File: src/rtl/booth_unload_pkg.sv
// Shared definitions for the multiplier unload path: default product and word
// widths, plus the unload FSM state encoding.
package booth_unload_pkg;

  localparam int PW_DEFAULT = 448;
  localparam int WW_DEFAULT = 32;

  typedef enum logic {
    IDLE   = 1'b0,
    STREAM = 1'b1
  } state_t;

endpackage

File: src/rtl/booth_unload_slot.sv
// One product-wide holding register with a load enable and a full flag.
// Used as the PENDING slot behind the streaming ACTIVE register.
module booth_unload_slot
  import booth_unload_pkg::*;
#(
  parameter int PW = PW_DEFAULT
) (
  input  logic          clk,
  input  logic          rst,
  input  logic          load,
  input  logic          clr,
  input  logic [PW-1:0] d,
  output logic [PW-1:0] q,
  output logic          full
);

  // Load wins over clear so a same-cycle refill keeps the slot occupied.
  always_ff @(posedge clk) begin
    if (rst)       full <= 1'b0;
    else if (load) full <= 1'b1;
    else if (clr)  full <= 1'b0;
  end

  // NOTE: the wide data register has no reset; it is only ever read while full=1.
  always_ff @(posedge clk) begin
    if (load) q <= d;
  end

endmodule

File: src/rtl/booth_unload.sv
// Unloads a wide product as NW words of WW bits, least-significant first,
// with one pending product buffered behind the one being streamed.
module booth_unload
  import booth_unload_pkg::*;
#(
  parameter int PW = PW_DEFAULT,
  parameter int WW = WW_DEFAULT
) (
  input  logic          clk,
  input  logic          rst,
  input  logic          p_valid,
  input  logic [PW-1:0] p_data,
  output logic          o_valid,
  input  logic          o_ready,
  output logic [WW-1:0] o_data,
  output logic          o_last,
  output logic          ovf,
  input  logic          ovf_clr
);

  localparam int NW = PW / WW;
  localparam int IW = (NW > 1) ? $clog2(NW) : 1;
  localparam logic [IW-1:0] LAST_IDX = IW'(NW - 1);

  state_t        state;
  logic [PW-1:0] active;
  logic [IW-1:0] idx;

  logic [PW-1:0] pend_q;
  logic          pend_full;
  logic          pend_load;
  logic          pend_clr;

  logic          streaming;
  logic          xfer;
  logic          last_xfer;
  logic          drop;

  always_comb begin
    streaming = (state == STREAM);
    xfer      = streaming && o_ready;
    last_xfer = xfer && (idx == LAST_IDX);
    // On a last-word transfer a full PENDING drains into ACTIVE, so it can
    // refill in the same cycle; otherwise it only accepts when empty.
    pend_load = streaming && p_valid && (last_xfer ? pend_full : !pend_full);
    pend_clr  = last_xfer && pend_full && !p_valid;
    drop      = streaming && p_valid && pend_full && !last_xfer;
  end

  booth_unload_slot #(.PW(PW)) u_pending (
    .clk  (clk),
    .rst  (rst),
    .load (pend_load),
    .clr  (pend_clr),
    .d    (p_data),
    .q    (pend_q),
    .full (pend_full)
  );

  always_ff @(posedge clk) begin
    if (rst) begin
      state  <= IDLE;
      active <= '0;
      idx    <= '0;
      ovf    <= 1'b0;
    end else begin
      if (drop)         ovf <= 1'b1;
      else if (ovf_clr) ovf <= 1'b0;

      unique case (state)
        IDLE: begin
          if (p_valid) begin
            active <= p_data;
            idx    <= '0;
            state  <= STREAM;
          end
        end
        STREAM: begin
          if (last_xfer) begin
            idx <= '0;
            if (pend_full)    active <= pend_q;
            else if (p_valid) active <= p_data;
            else begin
              // Final shift leaves ACTIVE all-zero while idle.
              active <= active >> WW;
              state  <= IDLE;
            end
          end else if (xfer) begin
            active <= active >> WW;
            idx    <= idx + 1'b1;
          end
        end
      endcase
    end
  end

  assign o_valid = streaming;
  assign o_last  = streaming && (idx == LAST_IDX);
  assign o_data  = active[WW-1:0];

endmodule

File: config.mk
export PLATFORM = asap7
export DESIGN_NAME = booth_unload
export DESIGN_NICKNAME = d
export VERILOG_FILES = /design/src/rtl/booth_unload_pkg.sv /design/src/rtl/booth_unload_slot.sv /design/src/rtl/booth_unload.sv
export SDC_FILE = /design/constraint.sdc
export NUM_CORES = 1
export LEC_CHECK = 0
export BUFFER_PORTS_ARGS = -buffer_cell BUFx2_ASAP7_75t_R
export CORE_MARGIN = 1
export CORE_UTILIZATION = 50
export CORNER = TC
export CTS_CLUSTER_SIZE = 28
export DETAILED_ROUTE_END_ITERATION = 6
export GPL_ROUTABILITY_DRIVEN = 0
export PLACE_DENSITY = 0.69
export SLEW_MARGIN = 20
export SYNTH_ARGS = -nofsm -noshare
export SYNTH_HDL_FRONTEND = slang
export SYNTH_SLANG_ARGS = --single-unit
File: constraint.sdc
# times in ps, capacitances in fF
create_clock -name clk -period 313 [get_ports clk]
set_clock_uncertainty 5 [all_clocks]
set_input_delay 93.9 -clock clk [delete_from_list [all_inputs] [get_ports clk]]
set_output_delay 93.9 -clock clk [all_outputs]
set_load 3 [all_outputs]
Word-level counts from Yosys, hierarchy flattened. Index checks and enable logic that the tools add are counted. Widths: inputs -> output; s select.

Add/sub/neg operators: 1. Multipliers: 0. Divide/modulo/power cells: 0. Magnitude comparators: 0. Equality and inequality tests: 3. Shift-type cells: 0. Multiplexer cells: 19. Bitwise logic cells: 1. Reductions and logical operators: 15.

Operators with widths (count): $mux 448 (5); $pmux 448 s2 (1); $mux 4 (3); $logic_and 1x1->1 (9); $mux 1 (8); $pmux 4 s2 (1); $add 4x1->4 const B (1); $eq 4x4->1 const B (1); $reduce_bool 2->1 (2); $logic_not 1->1 (3); $ne 3x1->1 const B (1); $ne 2x2->1 const B (1); $pmux 1 s2 (1); $reduce_and 2->1 (1); $not 1->1 (1).

Bits in registers: 903. Latch bits: 0. Memory bits (writable): 0. Bits in read-only memories: 0. Logic and storage cells: 45. Memories: 0.

Depth between registers and ports, before layout. Gate-level depths: netlist (run 1).

Depth in word-level cells: 6. Gate-level depth with buffers: 10.

Modules after synthesis. From an unflattened synthesis (run 1), not the netlist that was laid out.

Cells, all modules: 6106. Area total of the unflattened synthesis: 757.708 µm².

Modules (own cells, without submodules): booth_unload (instances 1, cells each 4209, area an instance 513.887 µm², sequential area each 132.386 µm²); booth_unload_slot (instances 1, cells each 1897, area an instance 243.821 µm², sequential area each 130.928 µm²).

Worst setup path before layout (run 1). Ideal clock, no wire load.

Path type: input -> register. From: in p_valid. To: reg active[100]. Data arrival time: 323.0 ps. Slack: -21.3 ps. Cell stages on the path: 9. Buffers on the path: 4. Cell sequence: AND2x4 -> AO21x1 -> BUFx3 -> OA211x2 -> BUFx6f -> BUFx12f -> BUFx6f -> OA211x2 -> OR3x1.

Cells in the longest elaborated chain, start to end: 4. Elaborated cells between the ends (all ways): 6.

RTL lines: from (decl) (RTL line booth_unload.sv:11) `input logic p_valid,`; $mux 448 (RTL line booth_unload.sv:82) `else if (p_valid) active <= p_data;`; $mux 448 (RTL line booth_unload.sv:81) `if (pend_full) active <= pend_q;`; $mux 448 (RTL line booth_unload.sv:79) `if (last_xfer) begin`; $pmux 448 s2 (RTL line booth_unload.sv:70) `unique case (state)`; to (signal assigned) (RTL line booth_unload.sv:73) `active <= p_data;`; to (signal assigned) (RTL line booth_unload.sv:81); to (signal assigned) (RTL line booth_unload.sv:82); to (decl) (RTL line booth_unload.sv:26) `logic [PW-1:0] active;`.

Several ways; a longest one is shown, not always the timed one. A chain may end at the register's enable or synchronous reset.

Worst setup path after layout (run 1).
From: reg state, in the netlist o_valid. To: reg u_pending.q[93].

Cells in the longest elaborated chain, start to end: 4. Elaborated cells between the ends (all ways): 5.

RTL lines: from (decl) (RTL line booth_unload.sv:25) `state_t state;`; from (signal assigned) (RTL line booth_unload.sv:62) `state <= IDLE;`; from (signal assigned) (RTL line booth_unload.sv:75) `state <= STREAM;`; from (signal assigned) (RTL line booth_unload.sv:86) `state <= IDLE;`; $logic_and 1x1->1 (RTL line booth_unload.sv:41) `xfer = streaming && o_ready;`; $logic_and 1x1->1 (RTL line booth_unload.sv:42) `last_xfer = xfer && (idx == LAST_IDX);`; $mux 1 (RTL line booth_unload.sv:45) `pend_load = streaming && p_valid && (last_xfer ? pend_full : !pend_full);`; $logic_and 1x1->1 (*) (RTL line booth_unload.sv:45); to (signal assigned) (RTL line booth_unload_slot.sv:26) `if (load) q <= d;`; to (decl) (RTL line booth_unload_slot.sv:13) `output logic [PW-1:0] q,`.

Every way passes the cells marked *; elsewhere a longest branch is shown, timed or not.

==> flow_summary.ini, run 1 <==
[outcome]
run_status = finished with violations
failing_checks = negative setup slack

[cells_and_area]
finish.utilization = 0.559
syn2layout_area_growth_pct = 11.3
final_area_um2 = 778
finalNetCount = 6693
final_layout_size_suffix_gt1_frac = 0.495
num_antenna_cells = 0

[grt]
gr-usage-all-layers = 0.144
first_pass_grt_wire_length_um = 28400
grt_overflow_total = 0
grt_start_max_net_pins = 78
first_global_vias = 47800

[routing]
route.detailed.drc = 0
post_drt_wl_per_cell_um = 2.96
ant_nets = 0
drt_pre_antenna_iters = 4
routed_via_count = 55500
detailedRoute.firstIterationViolations = 1480
detail_route.wirelength_um = 19600
viasPerCell = 8.38

[sta]
tightestPinTransition_ps = 151
grt_setup_unrepaired = yes
final_setup_viols = 870
hold-worst-slack_ps = 9.53
finalMaxSlewViolations = 0
timing.slew.headroom = 0.529
finalCritPeriodShare = 1.22
setup_tns_ps = -41518
final.min_clock_period_ps = 381
setup_ws_ps = -67.8
timing_hold_violations_final = 0
maxClockFrequency_ghz = 2.63

[worst_setup_path]
worst_path_largest_cell_delay_ps = 62
crit_path_end_kind = register
setup.worst_path.class = reg -> reg
worst-path-max-fanout = 31
critical_path.startpoint_type = register
crit_arrival_ps = 464
path_cells = INVx3, BUFx6f, BUFx3, AND5x1, XNOR2x2, BUFx6f, NOR2x2, BUFx12f, BUFx12f, OA21x2
cpMaxStageDelayCell = DFFHQNx1
required_time_at_the_endpoint_of_the_critical_path_ps = 397
rr_worst_depth = 10

[clock_network]
cts_tree = built
cts-buffers-inserted = 51
clock_sinks = 903
clock_tree.buffer_depth = 3
insertion_delay_ps = 108
h-tree-depth = 2
clk_pin_slew_ps = 21
ctsRootBufferMaster = BUFx8

[placed_design]
detailed_place_hpwl_um = 12900
numPortBuffers = 487
placement.cell_area_um2 = 733
pre_cts_ws_ps = -66.2

[job]
max_capacitance_violation_total = 0

[pwr]
p_leak_uw = 0.817
power_per_cell_area_nw_per_um2 = 11800
ir_worst_vdd_uv = 8130

[floorplanning]
io_pins = 488
initial_utilization = 0.502
dieArea_um2 = 1550
floorplan.core_area_um2 = 1390
row_count = 138
die_y_um = 39.4
die_width_um = 39.4

[yosys]
synth_ff_type = DFFHQNx1
synthesized_instance_count = 5907
syn-cell-area_um2 = 698
synth.yosys.seq_area_share = 0.377
biggest_area_contributors_in_the_synthesized_netlist = DFFHQNx1 38%, OA211x2 14%, OA21x2 13%
yosys-top-cells-count = 903 x DFFHQNx1, 903 x INVx1, 901 x OA21x2
yosys_warnings = 1
async_flop_share = 0
synth_cell_types = 29
synth.largest_area_cell = DFFHQNx1
synth-seq-cells = 903
netlist.area_leader.share = 0.377
syn_area_per_cell_um2 = 0.118
synth_nets = 6360

[min_path]
hold_path.class = in -> reg
hold_path_depth = 3
-- final cells by class --
cell class	instances	area, µm²
fillers	7296	613
inverters	904	39.7
clock buffers	83	21.2
well taps	346	10.1
multi-input cells	3533	351
repair buffers	847	91.8
flip-flops and latches	903	263
clock inverters	9	0.729
-- placed cells by master, fill, tap and decap left out, types with 5 or more instances in the layout --
cell	count
BUFx6f	139
BUFx16f	51
BUFx10	16
AND3x1	419
INVx3	8
DFFHQNx1	903
OR3x1	866
BUFx4f	15
BUFx4	5
INVx1	901
BUFx12f	72
AO21x1	5
AND2x2	421
BUFx2	498
NAND2x1	35
BUFx3	119
BUFx24	10
AOI221x1	32
BUFx8	5
OA211x2	832
OA21x2	901
-- registers in the layout, summed over array words and instances, names as in the netlist --
name,flops
active,448
idx,4
o_valid,1
ovf,1
u_pending.full,1
u_pending.q,448
-- worst paths after layout --
check,start,to,slack [ps]
worst min-delay path,p_data[423],active[423],10
worst max register to register,o_valid,u_pending.q[93],-68
worst min register to register,active[442],active[442],56
worst max-delay path,o_valid,u_pending.q[93],-68
-- metal layers --
metal  up-vias  wire length (µm)  part of all wire  track usage
M1       20900                 -                 -            -
M2       30300              6830              0.35        0.328
M3        3710              9300              0.47        0.285
M4         523              2340              0.12       0.0409
M5           8              1130             0.057       0.0515
M6           0                17           0.00087            0
M7           -                 0                 0            0
-- where the power goes --
group	switching [µW]	leakage [µW]	total (µW)	internal [µW]
sequential	151	0.204	4360	4210
clock	1260	0.0335	2690	1420
combinational	1040	0.580	2160	1120
-- worst max-delay path: cells and delay by family (launching register included) --
family,cells,cell delay (ps)
buf+inv,6,120
simple gates,2,69
flops,1,62
xor+xnor,1,42
compound gates,1,35
-- stage by stage --
step | power, µW | std cells
after floorplan | 6100 | 5907
after global placement | 6490 | 6433
after detailed placement | 6510 | 6433
after CTS | 9200 | 6616
after global routing | 9410 | 6625
final | 9210 | 6625
-- kinds of logic after synthesis --
group / Yosys count / share of synthesized area
AOI/OAI and AO/OA: 1777 / 0.282
xor gates and xnor gates: 3 / 0.000689
buffers and inverters: 1471 / 0.121
DFF: 903 / 0.377
and+or+nand+nor: 1753 / 0.220
-- repair_timing --
action,in CTS,in global routing
setup buffers,34,6
gates resized for setup,201,27
setup endpoints to repair,865,886
hold endpoints to repair,3,0
hold buffers,3,0
cloned,55,3
pin swaps,83,17
Note: power is estimated with default switching activity, not from simulation.
==> run 2, diff against run 1 <==
- CELL_PAD_IN_SITES_DETAIL_PLACEMENT: default -> 1
- CELL_PAD_IN_SITES_GLOBAL_PLACEMENT: default -> 1
- CORE_UTILIZATION: 50 -> 43
- PLACE_DENSITY: 0.69 -> 0.75
==> run 2 against run 1 <==
Net effect: the run still ends with negative setup slack unresolved; wire length increased by 6.8%; clock power about the same; sequential share of layout area up 0.31 points.
==> flow_summary.ini, run 2 (synthesis gave the netlist of run 1 again) <==
[clock_network]
clock_sinks = 903
cts-buffers-inserted = 52
cts_tree = built
insertion_delay_ps = 109
clk_pin_slew_ps = 20
ctsRootBufferMaster = BUFx8
clock_tree.buffer_depth = 3
h-tree-depth = 2

[routing]
detailedRoute.firstIterationViolations = 1372
drt_pre_antenna_iters = 4
detail_route.wirelength_um = 20900
wl_m2_um = 7920
dr_wl_m3_um = 10000
viasPerCell = 8.47
routed_via_count = 56200
m4_wirelength_um = 2080
ant_nets = 0
post_drt_wl_per_cell_um = 3.15
route.detailed.drc = 0

[floorplanning]
die_y_um = 42.3
io_pins = 488
initial_utilization = 0.434
dieArea_um2 = 1790
floorplan.core_area_um2 = 1610
row_count = 148
die_width_um = 42.3

[worst_setup_path]
cpMostUsedCell = OA211x2
critical_path.startpoint_type = register
required_time_at_the_endpoint_of_the_critical_path_ps = 403
crit_path_end_kind = register
crit_arrival_ps = 475
worst_path_largest_cell_delay_ps = 65
cpMaxStageDelayCell = DFFHQNx2
worst-path-max-fanout = 26
setup.worst_path.class = reg -> reg
path_cells = BUFx6f, OR2x2, OR5x1, OA211x2, BUFx3, BUFx8, BUFx12f, OA211x2, OR3x1

[sta]
timing_hold_violations_final = 0
setup_ws_ps = -71.7
finalCritPeriodShare = 1.23
maxClockFrequency_ghz = 2.60
final.min_clock_period_ps = 385
timing.slew.headroom = 0.530
final_setup_viols = 897
grt_setup_unrepaired = yes
finalMaxSlewViolations = 0
tightestPinTransition_ps = 150

[pwr]
pwr-share-comb = 0.234
netSwitchingFraction = 0.269
power_uw = 9170
pwr-share-clk = 0.290
power_per_cell_area_nw_per_um2 = 11900
net-switching-power_uw = 2470
p_leak_uw = 0.795
sequentialPowerShare = 0.476
ir_worst_vdd_uv = 5350
p_int_uw = 6700

[outcome]
run_status = finished with violations
failing_checks = negative setup slack

[placed_design]
numPortBuffers = 487
pre_cts_ws_ps = -73.3
placement.cell_area_um2 = 735
detailed_place_hpwl_um = 14400

[cells_and_area]
num_antenna_cells = 0
final_area_um2 = 771
leading_cell_type_in_the_layout_fill_and_taps_excluded = DFFHQNx1
finalNetCount = 6686
multi_input_comb_area_um2 = 351
regArea_um2 = 263
syn2layout_area_growth_pct = 10.3
most-common-layout-cells = 902 x DFFHQNx1, 901 x INVx1, 901 x OA21x2
top_registers = active: 448 flops, u_pending.q: 448 flops, idx: 4 flops
finish.utilization = 0.479
final_layout_size_suffix_gt1_frac = 0.494
final.fill_count = 10800

[grt]
grt_start_max_net_pins = 83
grt_overflow_total = 0
first_pass_grt_wire_length_um = 30000
gr-usage-all-layers = 0.132
first_global_vias = 50400

[min_path]
hold_path.class = in -> reg

[job]
max_capacitance_violation_total = 0
-- run 2: changes by cell type in the layout (fill, tap and decap cells not counted), sizes merged --
cell,delta
BUF,-10
CKINVDC,+1
INV,-1
-- run 2: repair_timing --
action | in CTS | in global routing
cloned | 1 | 29
hold buffers | 20 | 0
setup endpoints to repair | 863 | 890
hold endpoints to repair | 20 | 0
resized for setup | 25 | 112
setup buffers | 5 | 22
pin swaps | 0 | 132
-- run 2: stage by stage --
| stage | cells | hold slack [ps] | setup TNS, ps |
|---|---|---|---|
| after floorplan | 5907 | 53.7 | -13591 |
| after global placement | 6474 | 56.3 | -45878 |
| after detailed placement | 6474 | 56.2 | -46294 |
| after CTS | 6590 | 0.210 | -30457 |
| after global routing | 6640 | 1.03 | -56886 |
| final | 6640 | 11.6 | -48005 |
-- run 2: cell type report --
cell class / instances / area share
Inverter: 904 / 0.0515
Multi-Input combinational cell: 3533 / 0.456
Clock inverter: 9 / 0.00125
Sequential cell: 903 / 0.342
Clock buffer: 81 / 0.0269
Timing Repair Buffer: 839 / 0.109
Tap cell: 371 / 0.0140
-- run 2: critical path, delay by kind of cell (launching register included) --
kind / cells / cell delay (ps)
and+or+nand+nor: 3 / 100
DFF: 1 / 65
AOI/OAI and AO/OA: 2 / 88
buffers and inverters: 4 / 104
-- run 2: per-layer routing --
| layer | vias to the layer above | track usage | share of wire |
|---|---|---|---|
| M2 | 31700 | 0.304 | 0.38 |
| M1 | 20900 | - | - |
| M6 | 0 | 0 | 0.000096 |
| M7 | - | 0 | 0 |
| M3 | 3133 | 0.268 | 0.48 |
| M4 | 452 | 0.0348 | 0.099 |
| M5 | 8 | 0.0379 | 0.045 |
-- run 2: power groups by stage --
stage | clock (µW) | sequential, µW | combinational, µW
after floorplan | 0 | 4470 | 1630
after global placement | 0 | 4480 | 2030
after detailed placement | 0 | 4490 | 2050
after CTS | 2660 | 4380 | 2080
after global routing | 2760 | 4380 | 2240
final | 2660 | 4370 | 2150
-- run 2: worst paths after layout --
| check | depth (start not counted) | to | slack [ps] | start |
|---|---|---|---|---|
| setup / recovery | 9 | active[379] | -72 | idx[0] |
| hold / removal | 3 | active[417] | 12 | p_data[417] |
| setup reg to reg | 9 | active[379] | -72 | idx[0] |
| hold reg to reg | 1 | active[427] | 57 | active[427] |
==> run 3, diff against run 2 <==
- CELL_PAD_IN_SITES_DETAIL_PLACEMENT: 1 -> 2
- CELL_PAD_IN_SITES_GLOBAL_PLACEMENT: 1 -> 2
- CORE_UTILIZATION: 43 -> 35
- PLACE_DENSITY: 0.75 -> 0.74
==> run 3 against run 2 <==
Net effect: the run still ends with negative setup slack unresolved; worst setup slack gained 1.4 ps; combinational power grew 3%; sequential cell count is the same; clock-buffer cell count grew 7; final cell count grew 1.6%; hold slack gained 7.2 ps; global-route usage shrank 1.1 points; non-clock buffer count grew 56; critical endpoint is now active[304]; highest routed layer is now M5.
==> flow_summary.ini, run 3 (synthesis gave the netlist of run 1 again) <==
[outcome]
run_status = finished with violations
failing_checks = negative setup slack

[routing]
post_drt_wl_per_cell_um = 3.45
detailedRoute.firstIterationViolations = 1234
ant_nets = 0
dr_wl_m3_um = 11500
routed_via_count = 57100
detail_route.wirelength_um = 23300
route.detailed.drc = 0
viasPerCell = 8.47
drt_pre_antenna_iters = 4
m4_wirelength_um = 1720
wl_m2_um = 9120

[floorplanning]
dieArea_um2 = 2180
initial_utilization = 0.351
floorplan.core_area_um2 = 1990
die_y_um = 46.7
io_pins = 488
row_count = 165
die_width_um = 46.7

[grt]
gr-usage-all-layers = 0.121
grt_start_max_net_pins = 75
first_global_vias = 52500
grt_overflow_total = 0
first_pass_grt_wire_length_um = 32600

[placed_design]
pre_cts_ws_ps = -71.9
numPortBuffers = 487
detailed_place_hpwl_um = 16000
numPlacedInstances = 6556
placement.cell_area_um2 = 741

[cells_and_area]
finalNetCount = 6744
final_layout_size_suffix_gt1_frac = 0.499
final.fill_count = 12000
final_area_um2 = 792
most-common-layout-cells = 903 x DFFHQNx1, 901 x INVx1, 901 x OA21x2
final-instance-count-excl-fill = 6746
top_registers = active: 448 flops, u_pending.q: 448 flops, idx: 4 flops
syn2layout_area_growth_pct = 13.4
num_antenna_cells = 0
leading_cell_type_in_the_layout_fill_and_taps_excluded = DFFHQNx1

[worst_setup_path]
required_time_at_the_endpoint_of_the_critical_path_ps = 394
worst-path-max-fanout = 18
crit_arrival_ps = 464
crit_path_end_kind = register
critical_path.startpoint_type = register
setup.worst_path.class = reg -> reg

[pwr]
pwr-share-clk = 0.341
net-switching-power_uw = 2570
netSwitchingFraction = 0.257
pwr-share-comb = 0.222
p_int_uw = 7430
power_uw = 10000
sequentialPowerShare = 0.437
power_per_cell_area_nw_per_um2 = 12600
ir_worst_vdd_uv = 5170
p_leak_uw = 0.836

[sta]
setup_ws_ps = -70.3
final_setup_viols = 893
timing.slew.headroom = 0.343
final.min_clock_period_ps = 383
timing_hold_violations_final = 0
hold-worst-slack_ps = 18.8
tightestPinTransition_ps = 210
maxClockFrequency_ghz = 2.61
finalMaxSlewViolations = 0
grt_setup_unrepaired = yes
finalCritPeriodShare = 1.22

[clock_network]
clock_sinks = 903
insertion_delay_ps = 97
clock_tree.buffer_depth = 3
cts_tree = built
clk_pin_slew_ps = 15
cts-buffers-inserted = 54
ctsRootBufferMaster = BUFx16f
cts.hold.buffers_added = 0
h-tree-depth = 2

[min_path]
hold_path.class = in -> reg

[job]
max_capacitance_violation_total = 0
[run 3: changes by cell type in the layout (fill, tap and decap cells not counted), moves of 2 or more]
cell | previous run | this run
BUFx6f | 145 | 180
BUFx10 | 16 | 11
BUFx12f | 39 | 65
BUFx8 | 6 | 1
BUFx16f | 49 | 7
BUFx24 | 7 | 59
BUFx4 | 0 | 2
BUFx4f | 11 | 16
BUFx2 | 514 | 492
BUFx3 | 133 | 150
[run 3: power groups by stage]
stage / clock (µW) / combinational, µW / sequential, µW
3_3_place_gp: 0 / 2080 / 4480
2_1_floorplan: 0 / 1630 / 4470
6_report: 3410 / 2220 / 4370
4_1_cts: 3430 / 2140 / 4380
3_5_place_dp: 0 / 2100 / 4490
5_1_grt: 3530 / 2330 / 4390
[run 3: cell type report]
type	count	area [µm²]	area share
inverters	904	39.7	0.0500
clock buffers	88	29.2	0.0369
repair buffers	895	95.6	0.121
well taps	413	12.0	0.0152
clock inverters	10	1.28	0.00162
multi-input cells	3533	351	0.443
flip-flops and latches	903	263	0.332
[run 3: worst paths after layout]
| path | startpoint | to | slack, ps | cells after the start |
|---|---|---|---|---|
| worst max-delay path | idx[0] | active[304] | -70 | 10 |
| worst max register to register | idx[0] | active[304] | -70 | 10 |
| worst min-delay path | ovf_clr | ovf | 19 | 3 |
| worst min register to register | active[418] | active[418] | 57 | 1 |
[run 3: what timing repair did]
item,4_1_cts,5_1_grt
setup buffers,9,45
pin swaps,4,105
cloned,8,33
setup endpoints to repair,861,896
resized for setup,48,161
endpoints found under the hold margin,0,0
[run 3: worst max-delay path: stages, from the launching register on]
cell and delay, ps:
DFFHQNx1 54, BUFx3 24, OR2x2 25, OR5x1 52, OA211x2 43, BUFx6f 26, BUFx12f 20, BUFx6f 25
BUFx12f 20, OA211x2 38, OR3x1 29
[run 3: routing by layer]
metal  vias to the layer above  GRT usage  share of wire
M1                       21000          -              -
M2                       33100      0.274           0.39
M3                        2545      0.253           0.49
M4                         449     0.0276          0.074
M5                           0     0.0328          0.042
M6                           0          0              0
M7                           -          0              0
[run 3: per-stage QoR]
step,setup TNS [ps],util
2_1_floorplan,-13591,-
3_3_place_gp,-49161,0.373
3_5_place_dp,-49552,0.373
4_1_cts,-29336,0.390
5_1_grt,-44681,0.399
6_report,-38829,0.399
